[config.mk]
export PLATFORM = asap7
export DESIGN_NAME = layer_compositor
export DESIGN_NICKNAME = d
export VERILOG_FILES = /design/src/rtl/compositor_pkg.sv /design/src/rtl/layer_compositor_prio_encoder.sv /design/src/rtl/layer_compositor.sv
export SDC_FILE = /design/constraint.sdc
export NUM_CORES = 1
export LEC_CHECK = 0
export ABC_AREA = 1
export BUFFER_PORTS_ARGS = -buffer_cell BUFx3_ASAP7_75t_R
export CORE_MARGIN = 1.2
export CORE_UTILIZATION = 45
export CORNER = TC
export DETAILED_ROUTE_END_ITERATION = 6
export GPL_ROUTABILITY_DRIVEN = 0
export PLACE_DENSITY_LB_ADDON = 0.3
export SLEW_MARGIN = 20
export SYNTH_ARGS = -nofsm -noshare
export SYNTH_HDL_FRONTEND = slang
export SYNTH_SLANG_ARGS = --single-unit
[constraint.sdc]
# times in ps, capacitances in fF
create_clock -name clk -period 310 [get_ports clk]
set_input_delay 15.5 -clock clk [delete_from_list [all_inputs] [get_ports clk]]
set_output_delay 15.5 -clock clk [all_outputs]
set_load 1 [all_outputs]
[src/rtl/compositor_pkg.sv]
// rtl/compositor_pkg.sv - shared defaults and types for the layer compositor
//
// Purpose: default layer count, colour width and transparent colour key,
//          plus index/mask types sized for the default layer count.
// Ports:   none (package).

package compositor_pkg;

    localparam int         NUM_LAYERS_DEFAULT  = 8;
    localparam int         RGB_W_DEFAULT       = 8;
    localparam logic [7:0] TRANSPARENT_DEFAULT = 8'hFF;

    typedef logic [$clog2(NUM_LAYERS_DEFAULT)-1:0] layer_idx_t;
    typedef logic [NUM_LAYERS_DEFAULT-1:0]         layer_mask_t;

endpackage

[src/rtl/layer_compositor_prio_encoder.sv]
// rtl/layer_compositor_prio_encoder.sv - combinational lowest-index priority encoder
//
// Purpose: report the lowest set bit of a request mask.
// Ports:
//   mask  in   N      request bits, bit 0 has the highest priority
//   idx   out  IW     index of the lowest set bit, 0 when none is set
//   hit   out  1      at least one bit of mask is set

module prio_encoder #(
    parameter int N  = 8,
    parameter int IW = (N > 1) ? $clog2(N) : 1
) (
    input  logic [N-1:0]  mask,
    output logic [IW-1:0] idx,
    output logic          hit
);

    // Scan from the top down so the lowest set index is the last to assign.
    always_comb begin
        idx = '0;
        hit = 1'b0;
        for (int i = N - 1; i >= 0; i--) begin
            if (mask[i]) begin
                idx = IW'(i);
                hit = 1'b1;
            end
        end
    end

endmodule

[src/rtl/layer_compositor.sv]
// rtl/layer_compositor.sv - N-layer priority pixel compositor with collision flags
//
// Purpose: per pixel, output the colour of the highest-priority enabled,
//          non-transparent layer (index 0 highest), else the background.
//          Two-stage pipeline, one pixel per cycle. Layer enables change only
//          at start_of_frame. With LAYER_COMPOSITOR_COLLISION_EN defined, the
//          layers that overlapped during a frame are published at the next
//          start_of_frame; otherwise collision_mask/collision_valid read 0.
// Ports:
//   clk, reset        pixel clock, synchronous active-high reset
//   pixel_valid       active-video pixel this cycle
//   start_of_frame    pulse on the first pixel of a frame
//   layer_req         per-layer drawing request
//   layer_rgb         packed layer colours, layer i at [i*RGB_W +: RGB_W]
//   backGroundRGB     background colour
//   layer_en_in       requested enables, taken at start_of_frame
//   RGBOut/rgb_valid  composited pixel, two cycles after pixel_valid
//   winner_idx/hit    winning layer index / a layer won
//   collision_mask    layers that overlapped during the previous frame
//   collision_valid   pulse when collision_mask updates

module layer_compositor
    import compositor_pkg::*;
#(
    parameter int               NUM_LAYERS  = NUM_LAYERS_DEFAULT,
    parameter int               RGB_W       = RGB_W_DEFAULT,
    parameter logic [RGB_W-1:0] TRANSPARENT = RGB_W'(TRANSPARENT_DEFAULT),
    parameter int               IDX_W       = (NUM_LAYERS > 1) ? $clog2(NUM_LAYERS) : 1
) (
    input  logic                        clk,
    input  logic                        reset,
    input  logic                        pixel_valid,
    input  logic                        start_of_frame,
    input  logic [NUM_LAYERS-1:0]       layer_req,
    input  logic [NUM_LAYERS*RGB_W-1:0] layer_rgb,
    input  logic [RGB_W-1:0]            backGroundRGB,
    input  logic [NUM_LAYERS-1:0]       layer_en_in,
    output logic [RGB_W-1:0]            RGBOut,
    output logic                        rgb_valid,
    output logic [IDX_W-1:0]            winner_idx,
    output logic                        winner_hit,
    output logic [NUM_LAYERS-1:0]       collision_mask,
    output logic                        collision_valid
);

    logic [NUM_LAYERS-1:0]       en_shadow_q, en_shadow_d;
    logic [NUM_LAYERS-1:0]       en_cur;
    logic [NUM_LAYERS-1:0]       qual;

    logic [NUM_LAYERS-1:0]       s1_qual_q, s1_qual_d;
    logic [NUM_LAYERS*RGB_W-1:0] s1_rgb_q, s1_rgb_d;
    logic [RGB_W-1:0]            s1_bg_q, s1_bg_d;
    logic                        s1_valid_q, s1_valid_d;

    logic [RGB_W-1:0]            rgb_out_q, rgb_out_d;
    logic                        rgb_valid_q, rgb_valid_d;
    logic [IDX_W-1:0]            winner_idx_q, winner_idx_d;
    logic                        winner_hit_q, winner_hit_d;

    logic [IDX_W-1:0]            enc_idx;
    logic                        enc_hit;

    // The first pixel of a frame already uses the new enables.
    always_comb begin
        en_cur      = start_of_frame ? layer_en_in : en_shadow_q;
        en_shadow_d = start_of_frame ? layer_en_in : en_shadow_q;
        for (int i = 0; i < NUM_LAYERS; i++) begin
            qual[i] = pixel_valid & layer_req[i] & en_cur[i]
                    & (layer_rgb[i*RGB_W +: RGB_W] != TRANSPARENT);
        end
    end

    always_comb begin
        s1_qual_d  = qual;
        s1_rgb_d   = layer_rgb;
        s1_bg_d    = backGroundRGB;
        s1_valid_d = pixel_valid;
    end

    prio_encoder #(
        .N  (NUM_LAYERS),
        .IW (IDX_W)
    ) u_prio (
        .mask (s1_qual_q),
        .idx  (enc_idx),
        .hit  (enc_hit)
    );

    // Blanking pixels produce all-zero outputs rather than the background.
    always_comb begin
        rgb_out_d    = '0;
        winner_idx_d = '0;
        winner_hit_d = 1'b0;
        rgb_valid_d  = s1_valid_q;
        if (s1_valid_q) begin
            if (enc_hit) begin
                rgb_out_d    = s1_rgb_q[int'(enc_idx)*RGB_W +: RGB_W];
                winner_idx_d = enc_idx;
                winner_hit_d = 1'b1;
            end else begin
                rgb_out_d = s1_bg_q;
            end
        end
    end

    always_ff @(posedge clk) begin
        if (reset) begin
            en_shadow_q  <= '1;
            s1_qual_q    <= '0;
            s1_rgb_q     <= '0;
            s1_bg_q      <= '0;
            s1_valid_q   <= 1'b0;
            rgb_out_q    <= '0;
            rgb_valid_q  <= 1'b0;
            winner_idx_q <= '0;
            winner_hit_q <= 1'b0;
        end else begin
            en_shadow_q  <= en_shadow_d;
            s1_qual_q    <= s1_qual_d;
            s1_rgb_q     <= s1_rgb_d;
            s1_bg_q      <= s1_bg_d;
            s1_valid_q   <= s1_valid_d;
            rgb_out_q    <= rgb_out_d;
            rgb_valid_q  <= rgb_valid_d;
            winner_idx_q <= winner_idx_d;
            winner_hit_q <= winner_hit_d;
        end
    end

    assign RGBOut     = rgb_out_q;
    assign rgb_valid  = rgb_valid_q;
    assign winner_idx = winner_idx_q;
    assign winner_hit = winner_hit_q;

`ifdef LAYER_COMPOSITOR_COLLISION_EN
    logic [NUM_LAYERS-1:0] acc_q, acc_d;
    logic [NUM_LAYERS-1:0] coll_mask_q, coll_mask_d;
    logic                  coll_valid_q, coll_valid_d;
    logic [NUM_LAYERS-1:0] contrib;

    // x & (x-1) clears the lowest set bit, so non-zero means two or more layers.
    always_comb begin
        contrib      = ((qual & (qual - NUM_LAYERS'(1))) != '0) ? qual : '0;
        acc_d        = start_of_frame ? contrib : (acc_q | contrib);
        coll_mask_d  = start_of_frame ? acc_q : coll_mask_q;
        coll_valid_d = start_of_frame;
    end

    always_ff @(posedge clk) begin
        if (reset) begin
            acc_q        <= '0;
            coll_mask_q  <= '0;
            coll_valid_q <= 1'b0;
        end else begin
            acc_q        <= acc_d;
            coll_mask_q  <= coll_mask_d;
            coll_valid_q <= coll_valid_d;
        end
    end

    assign collision_mask  = coll_mask_q;
    assign collision_valid = coll_valid_q;
`else
    assign collision_mask  = '0;
    assign collision_valid = 1'b0;
`endif

endmodule

Word level (Yosys, flattened, before mapping)
Index checks and enable logic that the tools add are counted.
{ "classes": {"n_eq_ne": 8, "shift": 1, "n_mux": 19, "bitwise": 26, "reduce_logical": 2} }
{ "ops": {"columns": ["cell", "n"], "rows": [
  ["$ne 8x8->1 const B", 8],
  ["$shiftx 64x7->8", 1],
  ["$and 1x1->1", 24],
  ["$mux 3", 8],
  ["$mux 8", 2],
  ["$mux 1", 9],
  ["$reduce_or 3->1", 1],
  ["$not 1->1", 2],
  ["$reduce_or 2->1", 1]
]} }
{ "totals": {"ff_bits": 102, "input_bits": 92, "output_inout_bits": 22, "elab_cells": 65} }

Depth between registers and ports, before layout
Gate-level depths: netlist of the first run.
{ "logic_depth": {"depth_word": 10, "ltp_mapped": 10} }

Modules after synthesis
A second synthesis of the first run with hierarchy kept.
{ "hier_totals": {"hier_cells": 461, "hier_area_um2": 62.927} }
{ "modules_own_cells": {"columns": ["mod", "n_inst", "cells_each", "area_per_inst_um2", "seq_area_each_um2"], "rows": [
  ["layer_compositor", 1, 439, 60.959, 29.743],
  ["prio_encoder", 1, 22, 1.968, 0.000]
]} }

Worst setup path before layout of the first run
OpenSTA, ideal clock, no wires.
{ "synth_timing": {"path_kind": "reg-to-reg", "from": "register s1_qual_q[5]", "to": "register rgb_out_q[7] (netlist: RGBOut[7])", "setup_time_ps": 21.4, "arrival_ps": 260.5, "t_required_ps": 288.6, "slack_ps": 28.0, "stages_incl_launch_ff": 11, "path_buffers": 1, "path_cell_list": "DFFHQNx1 INVx2 AOI21x1 OAI21x1 AOI21x1 NOR2x2 BUFx12f NAND2x1 AND3x1 OAI21x1 AOI21x1"} }
{ "synth_via": {"elab_chain_cells": 8} }
{ "synth_rtl": {"columns": ["element", "line", "source"], "rows": [
  ["from (decl)", "layer_compositor.sv:50", "logic [NUM_LAYERS-1:0] s1_qual_q, s1_qual_d;"],
  ["from (signal assigned)", "layer_compositor.sv:119", "s1_qual_q <= s1_qual_d;"],
  ["$mux 3 (6 in a row)", "layer_compositor_prio_encoder.sv:23", "if (mask[i]) begin"],
  ["$shiftx 64x7->8", "layer_compositor.sv:97", "rgb_out_d = s1_rgb_q[int'(enc_idx)*RGB_W +: RGB_W];"],
  ["$mux 8 (*)", "layer_compositor.sv:96", "if (enc_hit) begin"],
  ["to (signal assigned)", "layer_compositor.sv:123", "rgb_out_q <= rgb_out_d;"],
  ["to (decl)", "layer_compositor.sv:55", "logic [RGB_W-1:0] rgb_out_q, rgb_out_d;"]
]} }
Mark *: on every way between the ends. The rest lies on a longest branch, timed or not.
A chain may end at the register's enable or synchronous reset.

Worst setup path in the final report of the first run
{ "layout_timing": {"from": "register s1_qual_q[1]", "to": "register rgb_out_q[6] (netlist: RGBOut[6])"} }
{ "layout_via": {"elab_chain_cells": 4} }
{ "layout_rtl": {"columns": ["element", "line"], "rows": [
  ["$mux 3 (2 in a row)", "layer_compositor_prio_encoder.sv:23"],
  ["$shiftx 64x7->8", "layer_compositor.sv:97"],
  ["$mux 8 (*)", "layer_compositor.sv:96"]
]} }
Marked as above.

==> metrics.txt, run 1 <==
slowest cell delay on critical path=66 ps; CTS tree=built; largest net degree at the start of global routing=49; Yosys reg bits=between 100 and 150; Design Area, Final=95.1 um^2; yosys warns=1; count of cell types in the netlist=28; final-report hold violation count=0; main area contributors after synthesis=DFFHQNx1 (48%), AND2x2 (7.4%), NOR2x1 (7.2%), OAI21x1 (5.6%), INVx1 (5.5%); Yosys top cell area share=between 40 and 50%; Area Growth Syn to Fin=52.5%; WL/cell=between 1.5 and 2 um; Clock Tree Root=BUFx4; Final Cycle Share=a little over nine tenths; Sum Neg Setup Slack=0 ps; fill count=~610; first-pass GRT wire length=2170 um; row count=43; post-synthesis sequential area ratio=47.7%; placed cells=660; Cell Pwr Density=9300 nW/um^2; post-synthesis instance total=483; Most common cell on crit path=AND2x2; synthesized area per cell=roughly 0.13 um^2; total core area=136 um^2; final setup violation count=0; die area=201 um^2; grt ovf=0; via count=5391; DRT antenna net count=0; Setup crit end kind=flip-flop; minimum hold slack=1.68 ps; top_reg_cell synth=DFFHQNx1; final cell count without fillers=roughly 950; VDD IR max=between 4 and 5 mV; RSZ-0062 raised after global routing=no; DR DRC count=0; Die Span Y=~14 um; drt first pass iters=4; Ports=114; Synth top cells by count=DFFHQNx1 (102), INVx1 (79), AND2x2 (53); Worst EP arrival=between 300 and 400 ps; total CTS buffers=9; Async S/R FF share, synth=0%; Fmax=3400 MHz; worst slew pin tran=128 ps; Worst-path clk slew=about 30 ps; Worst setup SP type=flip-flop; crit path max fanout=8; final wirelength=1600 um; Post-Syn Area=62.3 um^2; Clock Latency Late Sink=roughly 67 ps; Max-Cap Viols=0; number of vias per cell=about 5.7; n_diodes=0; Tmin final=294 ps; most common cell in the synthesized netlist=DFFHQNx1; type of the worst setup path=flip-flop to flip-flop; run status=completed; cell taking the most area after synthesis=DFFHQNx1; area post-placement=72.6 um^2; Nets=954; relative slew slack=59.9%; crit-path cells=AND2x2 -> AND2x2 -> INVx3 -> NOR2x1 -> INVx1 -> OA21x2 -> AOI22x1 -> AOI21x1; Initial Util=~46%; CTS Buffer Depth=2; vias in the first global route=4818; HP Class=primary input to flip-flop; Horiz. Die Dim=approximately 14 um; Total GRT Usage=8.61%; CTS sink cnt=roughly 100; Final HPWL DP=1010 um; final count of pins violating max slew=0; r2r setup slk=16 ps; Layout Skew=4.92 ps; Leak=approximately 83 nW; Max H-tree Level=3; Port-buffer cells=104; slowest CP cell=DFFHQNx1; initial drt markers=98; Crit path required time=362 ps; share of cells above drive strength 1=55.8%
-- power by group --
part           leakage, nW  switching, mW  total [mW]  internal [mW]
logic                 57.3         0.0957       0.209          0.113
registers             23.1        0.00854       0.410          0.401
clock network         3.11          0.129       0.266          0.137
total                 83.5          0.233       0.884          0.651
-- worst max-delay path: cells and delay by family, from the launching register on --
kind	cells	cell delay [ps]
buffers and inverters	2	51
AOI/OAI and AO/OA	3	56
DFF	1	66
and+or+nand+nor	3	105
-- sequential cells by signal (all words and copies together), names as in the netlist --
register and flops:
s1_rgb_q 64, RGBOut 8, en_shadow_q 8, s1_bg_q 8, s1_qual_q 8, winner_idx 3
rgb_valid 1, rgb_valid_d 1, winner_hit 1
-- per-stage QoR --
step / total power [mW] / util, % / setup slack [ps]
6_report: 0.884 / 69.9 / 15.5
5_1_grt: 0.905 / 69.9 / 2.42
4_1_cts: 0.849 / 62.3 / 17.6
3_5_place_dp: 0.571 / 53.3 / 18.4
3_3_place_gp: 0.570 / 53.3 / 24.8
2_1_floorplan: 0.533 / - / 28.0
-- cell families after synthesis --
group                  count (synthesis)  share of synthesized area, %
AOI/OAI and AO/OA                     99                          17.3
buffers and inverters                114                          9.99
DFF                                  102                          47.7
other                                  1                        0.0702
and+or+nand+nor                      167                          24.9
-- layer usage --
metal	up-vias	track usage (%)	routed length (um)
M1	2254	-	-
M2	2755	17.1	534
M3	303	18.2	861
M4	79	3.35	128
M5	0	3.32	76
M6	0	0	0
M7	-	0	0
-- path summary, 6_finish.rpt --
kind | cells after the start | endpoint | from
setup reg to reg | 8 | RGBOut[6] | s1_qual_q[1]
hold / removal | 5 | s1_rgb_q[40] | layer_rgb[40]
hold reg to reg | 1 | rgb_valid | rgb_valid_d
setup / recovery | 8 | RGBOut[6] | s1_qual_q[1]
-- placed cells by master, fill, tap and decap left out, drive strengths merged --
master,synthesis,final
OA21,16,16
NOR2,52,52
OR4,4,4
AND2,53,53
OAI21,30,30
TIELO,1,9
AOI211,2,2
AOI21,25,25
INV,85,88
AOI22,2,2
NOR3,3,3
AO21,24,24
OR5,4,4
NAND2,25,25
AND4,8,8
AND5,4,4
BUF,29,402
DFFHQN,102,102
OR3,8,8
AND3,6,6
-- layout make-up --
cell class	count	area, um^2	area share (%)
timing repair buffer	389	30.0	31.5
multi-input combinational	266	26.3	27.7
tie	9	0.394	0.414
clock buffer	13	2.07	2.18
sequential	102	29.7	31.3
tap	86	2.51	2.64
clock inverter	3	0.219	0.230
inverter	85	3.82	4.02
-- repair_timing --
action | in CTS | in global routing
endpoints found under the setup margin | 0 | 0
hold buffers | 136 | 141
endpoints found under the hold margin | 90 | 54
resized for setup | 0 | 0
setup buffers | 0 | 0
Power figures use the tool's default switching activity.
==> run 2, diff against run 1 <==
Settings changed: ABC_AREA 1 to unset, CELL_PAD_IN_SITES_DETAIL_PLACEMENT set to 0, CELL_PAD_IN_SITES_GLOBAL_PLACEMENT set to 2, CORE_UTILIZATION 45 to 35.
==> run 2 against run 1 <==
  * Worst setup slack worse by 3.0 ps
  * Sequential share of layout area up 1.4 points
  * Via count down 9.7%
  * Hold slack better by 3.2 ps
  * First-iteration DRC count down 24%
  * Cell area down 4.4%
  * Largest cell class is now sequential cells
==> metrics.txt, run 2 <==
total core area=163 um^2 (+20%); grt ovf=0 (unchanged); sequential fraction of design power=45.6% (-0.7 points); final count of pins violating max slew=0 (unchanged); placed cells=600 (-9.1%); Die Span Y=15.3 um (+8.2%); yosys warns=1 (unchanged); Total GRT Usage=7.27% (-1.3 points); Pint=0.690 mW (+6.0%); fill count=818 (+35%); commonest cells after routing, fill and taps aside=BUFx2 (258), BUFx3 (110), DFFHQNx1 (102), AND2x2 (86), INVx1 (38); cell taking the most area after synthesis=DFFHQNx1; final setup violation count=0 (unchanged); Layout Skew=4.58 ps (-0.337 ps); n_diodes=0 (unchanged); CTS Buffer Depth=2 (unchanged); Worst EP arrival=352 ps (+5 ps); worst slew pin tran=156 ps (+27.9 ps); Tmin final=298 ps (+3.04 ps); Worst-path clk slew=30 ps (about the same); DR DRC count=0 (unchanged); via count=4866 (-9.7%); Crit path required time=365 ps (+2 ps); most common cell in the synthesized netlist=DFFHQNx1; M3 usage=14.6% (-3.5 points); setup ws final=12.5 ps (-3.04 ps); largest net degree at the start of global routing=73 (+49%); Yosys top cell area share=50.8% (+3.1 points); final cell count without fillers=874 (-8.3%); CTS tree=built; Worst setup SP type=flip-flop; Synth top cells by count=DFFHQNx1 (102), AND2x2 (86), INVx1 (39); main area contributors after synthesis=DFFHQNx1 (51%), AND2x2 (13%), OA211x2 (3.4%), AND4x1 (3.1%), INVx1 (2.9%); Nets=867 (-9.1%); Setup crit end kind=flip-flop; Initial Util=35.9% (-9.9 points); relative slew slack=51.2% (-8.7 points); Port-buffer cells=104 (unchanged); Async S/R FF share, synth=0% (unchanged); pre-CTS setup slack=13.9 ps (-4.53 ps); most flop-heavy register=s1_rgb_q; Ports=114 (unchanged); RSZ-0062 raised after global routing=no; total CTS buffers=9 (unchanged); Fmax=3360 MHz (-1.0%); Clock Tree Root=BUFx4; post-synthesis sequential area ratio=50.8% (+3.1 points); clock share of power=33.5% (+3.5 points); row count=47 (+9.3%); VDD IR max=3.27 mV (-22%); WL/cell=1.69 um (+0.86%); most common cell after layout, fill and taps aside=BUFx2; switching power=0.209 mW (-10%); top_reg_cell synth=DFFHQNx1; Horiz. Die Dim=15.3 um (+8.2%); number of flip-flops under the largest register name=64 (unchanged); Area Growth Syn to Fin=55.1%; grt peak-use layer=M2; DRT antenna net count=0 (unchanged); switching share of power=23.3% (-3.1 points); first-pass GRT wire length=2100 um (-3.4%); final wirelength=1480 um (-7.5%); final-report hold violation count=0 (unchanged); M2 Usage GRT=14.8% (-2.2 points); vias in the first global route=4499 (-6.6%); initial drt markers=74 (-24%); number of vias per cell=5.57 (-1.6%); Design Area, Final=90.9 um^2 (-4.4%); Cell Pwr Density=9890 nW/um^2 (+6.4%); Clock Latency Late Sink=67 ps (about the same); HP Class=primary input to flip-flop; CTS sink cnt=102 (unchanged); crit path max fanout=14 (+6); Final Cycle Share=96.0% (+0.98 points); Comb pwr share=20.9% (-2.7 points); count of cell types in the netlist=31 (+11%); run status=completed; die area=235 um^2 (+17%); post-synthesis instance total=414 (-14%); share of cells above drive strength 1=66.5% (+11 points); type of the worst setup path=flip-flop to flip-flop; Max-Cap Viols=0 (unchanged); Post-Syn Area=58.6 um^2 (-6.0%); area post-placement=69.3 um^2 (-4.5%); Final HPWL DP=1080 um (+6.5%); Post-CTS Setup Bufs=0 (unchanged); drt first pass iters=4 (unchanged); Yosys reg bits=102 (unchanged); M4 usage=3.04% (-0.31 points); Max H-tree Level=3 (unchanged); Leak=82.0 nW (-1.7%); Sum Neg Setup Slack=0 ps (unchanged); synthesized area per cell=0.142 um^2 (+9.7%)
run 2: per-layer routing:
layer  wire (um)  vias up
M1             -     2100
M2           545     2475
M3           746      218
M4           115       69
M5            72        2
M6             0        2
M7             0        -
run 2: what timing repair did:
action	CTS	global route
endpoints found under the hold margin	89	55
hold buffers	126	132
resized for setup	0	1
setup endpoints to repair	0	1
run 2: critical path: stages (launching register included):
cell and delay [ps]:
DFFHQNx1 75, NAND2x1 27, OA22x2 41, OAI21x1 29, BUFx3 37, AOI21x1 15, AO221x1 32, OA31x2 27
run 2: cells by family (layout without fill, tap and decap cells):
group | count (synthesis) | after routing | share of synthesized area, %
other cells | 1 | 9 | 0.0747
compound gates | 80 | 80 | 17.1
flops | 102 | 102 | 50.8
buf+inv | 68 | 426 | 6.69
simple gates | 163 | 163 | 25.3
run 2: power groups by stage:
stage                     registers [mW]  logic (mW)  clock network (mW)
final                              0.410       0.188               0.301
after global routing               0.411       0.197               0.315
after CTS                          0.410       0.159               0.303
after detailed placement           0.426       0.133                   0
after global placement             0.426       0.133                   0
after floorplan                    0.424      0.0935                   0
run 2: worst paths after layout:
check	startpoint	to	slack [ps]	depth (start not counted)
min	layer_en_in[3]	en_shadow_q[3]	5	4
max reg2reg	s1_qual_q[0]	RGBOut[1]	12	7
max	s1_qual_q[0]	RGBOut[1]	12	7
min reg2reg	s1_bg_q[1]	RGBOut[1]	70	2
run 2: cell type report:
type	instances	area, um^2	share of cell area (%)
Clock buffer	15	2.67	2.94
Clock inverter	1	0.0729	0.0802
Inverter	41	1.84	2.02
Multi-Input combinational cell	243	24.9	27.4
Sequential cell	102	29.7	32.7
Tap cell	94	2.74	3.02
Tie cell	9	0.394	0.433
Timing Repair Buffer	369	28.5	31.4
run 2: per-stage QoR:
stage                     util, %  total power, mW  hold slack, ps
final                        55.7            0.899            4.88
after global routing         55.7            0.923           0.474
after CTS                    49.8            0.873           -37.2
after detailed placement     42.5            0.559            34.0
after global placement       42.5            0.559            34.1
after floorplan                 -            0.517            17.6
==> run 3, diff against run 2 <==
Settings changed: HOLD_SLACK_MARGIN set to 15.0, MAX_ROUTING_LAYER set to M5.
==> run 3 against run 2 <==
  * Cell count rose by 1.8%
  * Total power fell by 6.1%
  * Global-route usage rose by 2.2 points
  * Clock power fell by 20%
  * Critical endpoint is now RGBOut[2]
  * Combinational power rose by 2%
  * Sequential share of layout area fell by 0.18 points
  * Flip-flop and latch count did not move
  * Fmax barely moved
  * Core utilization rose by 0.30 points
  * Worst setup slack got worse by 0.16 ps
  * Hold slack got worse by 1.4 ps
  * Critical path depth did not move
==> metrics.txt, run 3 (same netlist as run 2, synthesis figures left out) <==
run status=completed; r2r setup slk=12 ps (about the same); final setup violation count=0 (unchanged); VDD IR max=3.29 mV (+0.64%); first-pass GRT wire length=2110 um (+0.29%); WL/cell=1.68 um (-0.94%); reg2reg path depth=7 (unchanged); relative slew slack=51.2% (about the same); drt first pass iters=3 (-1); Worst Hold Launch=layer_en_in[5]; Area Growth Syn to Fin=56.0%; Tmin final=298 ps (+0.159 ps); Crit path required time=373 ps (+8 ps); DR DRC count=0 (unchanged); Worst-path clk slew=27 ps (-2 ps); Initial Util=35.9% (unchanged); row count=47 (unchanged); Setup crit end kind=flip-flop; R2R Path Start=s1_qual_q[0]; slowest CP cell=DFFHQNx1; most common cell after layout, fill and taps aside=BUFx2; Port-buffer cells=104 (unchanged); Sum Neg Setup Slack=0 ps (unchanged); Worst EP arrival=360 ps (+8 ps); Horiz. Die Dim=15.3 um (unchanged); Critical path destination=RGBOut[2]; minimum hold slack=3.46 ps (-1.42 ps); die area=235 um^2 (unchanged); number of vias per cell=5.54 (-0.49%); Max H-tree Level=3 (unchanged); via count=4931 (+1.3%); worst slew pin tran=156 ps (-0.0511 ps); HP Class=primary input to flip-flop; Worst setup SP type=flip-flop; Post-CTS Resized=0 (unchanged); crit-path cells=NAND2x1 -> OR2x2 -> OAI21x1 -> BUFx3 -> AO21x1 -> AOI211x1 -> AO33x2; n_diodes=0 (unchanged); total core area=163 um^2 (unchanged); DRT antenna net count=0 (unchanged); final-report hold violation count=0 (unchanged); number of flip-flops under the largest register name=64 (unchanged); fill count=848 (+3.7%); CP Depth=7 (unchanged); commonest cells after routing, fill and taps aside=BUFx2 (276), BUFx3 (111), DFFHQNx1 (102), AND2x2 (86), INVx1 (38); CTS tree=built; slowest cell delay on critical path=75 ps (about the same); Final HPWL DP=1080 um (about the same); RSZ-0062 raised after global routing=no; area post-placement=69.3 um^2 (unchanged); crit-path leading delay family=compound AO/OA/AOI/OAI gates; Design Area, Final=91.4 um^2 (+0.55%); Cells on Worst Hold Path=4 (unchanged); Clock Latency Late Sink=66 ps (about the same); Worst R2R End=RGBOut[2]; crit path from=s1_qual_q[0]; crit path max fanout=14 (unchanged); initial drt markers=71 (-4.1%); FF+latch area=29.7 um^2 (unchanged); share of cells above drive strength 1=67.2% (+0.67 points); type of the worst setup path=flip-flop to flip-flop; final wirelength=1490 um (+0.88%); final count of pins violating max slew=0 (unchanged); Cell Pwr Density=9240 nW/um^2 (-6.6%); Fmax=3360 MHz (about the same); Final Cycle Share=96.0% (about the same); Die Span Y=15.3 um (unchanged); Ports=114 (unchanged); Clock Tree Root=BUFx4; CP bufs+invs=1 (unchanged); largest net degree at the start of global routing=73 (unchanged); Leak=82.1 nW (about the same); area of the multi-input gates=24.9 um^2 (unchanged); most flop-heavy register=s1_rgb_q; Total GRT Usage=9.45% (+2.2 points); total CTS buffers=9 (unchanged); grt ovf=0 (unchanged); CTS sink cnt=102 (unchanged); Tot Pwr=0.844 mW (-6.1%); CTS Buffer Depth=2 (unchanged); vias in the first global route=4515 (+0.36%); Layout Skew=4.11 ps (-0.470 ps); Max-Cap Viols=0 (unchanged); Nets=884 (+2.0%)
run 3: worst register-to-register path, stage delays in order, from the launching register on:
cell	delay, ps
DFFHQNx1	75
NAND2x1	17
OR2x2	41
OAI21x1	31
BUFx3	39
AO21x1	30
AOI211x1	18
AO33x2	44
run 3: per-layer routing:
metal,global-route usage [%],share of wire (%),wire length [um],up-vias
M1,-,-,-,2133
M2,15.4,38,571,2537
M3,14.6,50,751,190
M4,2.82,7.0,104,71
M5,2.64,4.4,66,0
M6,-,0,0,0
M7,-,0,0,-
run 3: timing repair:
action                     in CTS  in global routing
setup endpoints to repair       0                  0
hold endpoints to repair       90                 90
hold buffers                  126                149
setup buffers                   0                  0
run 3: power by group:
group	total, mW	internal [mW]	leakage [nW]	switching [mW]
sequential	0.410	0.401	23.1	0.00893
combinational	0.192	0.117	56.3	0.0748
clock	0.242	0.122	2.69	0.120
total	0.844	0.640	82.1	0.204
run 3: worst min path at each step:
stage,slack [ps],endpoint
global route,0.9,s1_qual_q[5]
global placement,34,s1_qual_q[1]
detailed placement,34,s1_qual_q[5]
CTS,-36,s1_rgb_q[18]
floorplan,18,s1_qual_q[0]
finish,3,s1_qual_q[5]
run 3: area by class of cell:
type | count | area share [%]
Clock buffer | 14 | 2.14
Clock inverter | 1 | 0.0798
Inverter | 41 | 2.01
Multi-Input combinational cell | 243 | 27.2
Sequential cell | 102 | 32.6
Tap cell | 94 | 3.00
Tie cell | 9 | 0.431
Timing Repair Buffer | 386 | 32.6
run 3: through the flow:
step | setup slack, ps | std cells | util (%)
finish | 12.3 | 890 | 56.0
global route | 2.98 | 890 | 56.0
CTS | 14.0 | 741 | 49.4
detailed placement | 14.6 | 600 | 42.5
global placement | 20.8 | 600 | 42.5
floorplan | 34.8 | 422 | -
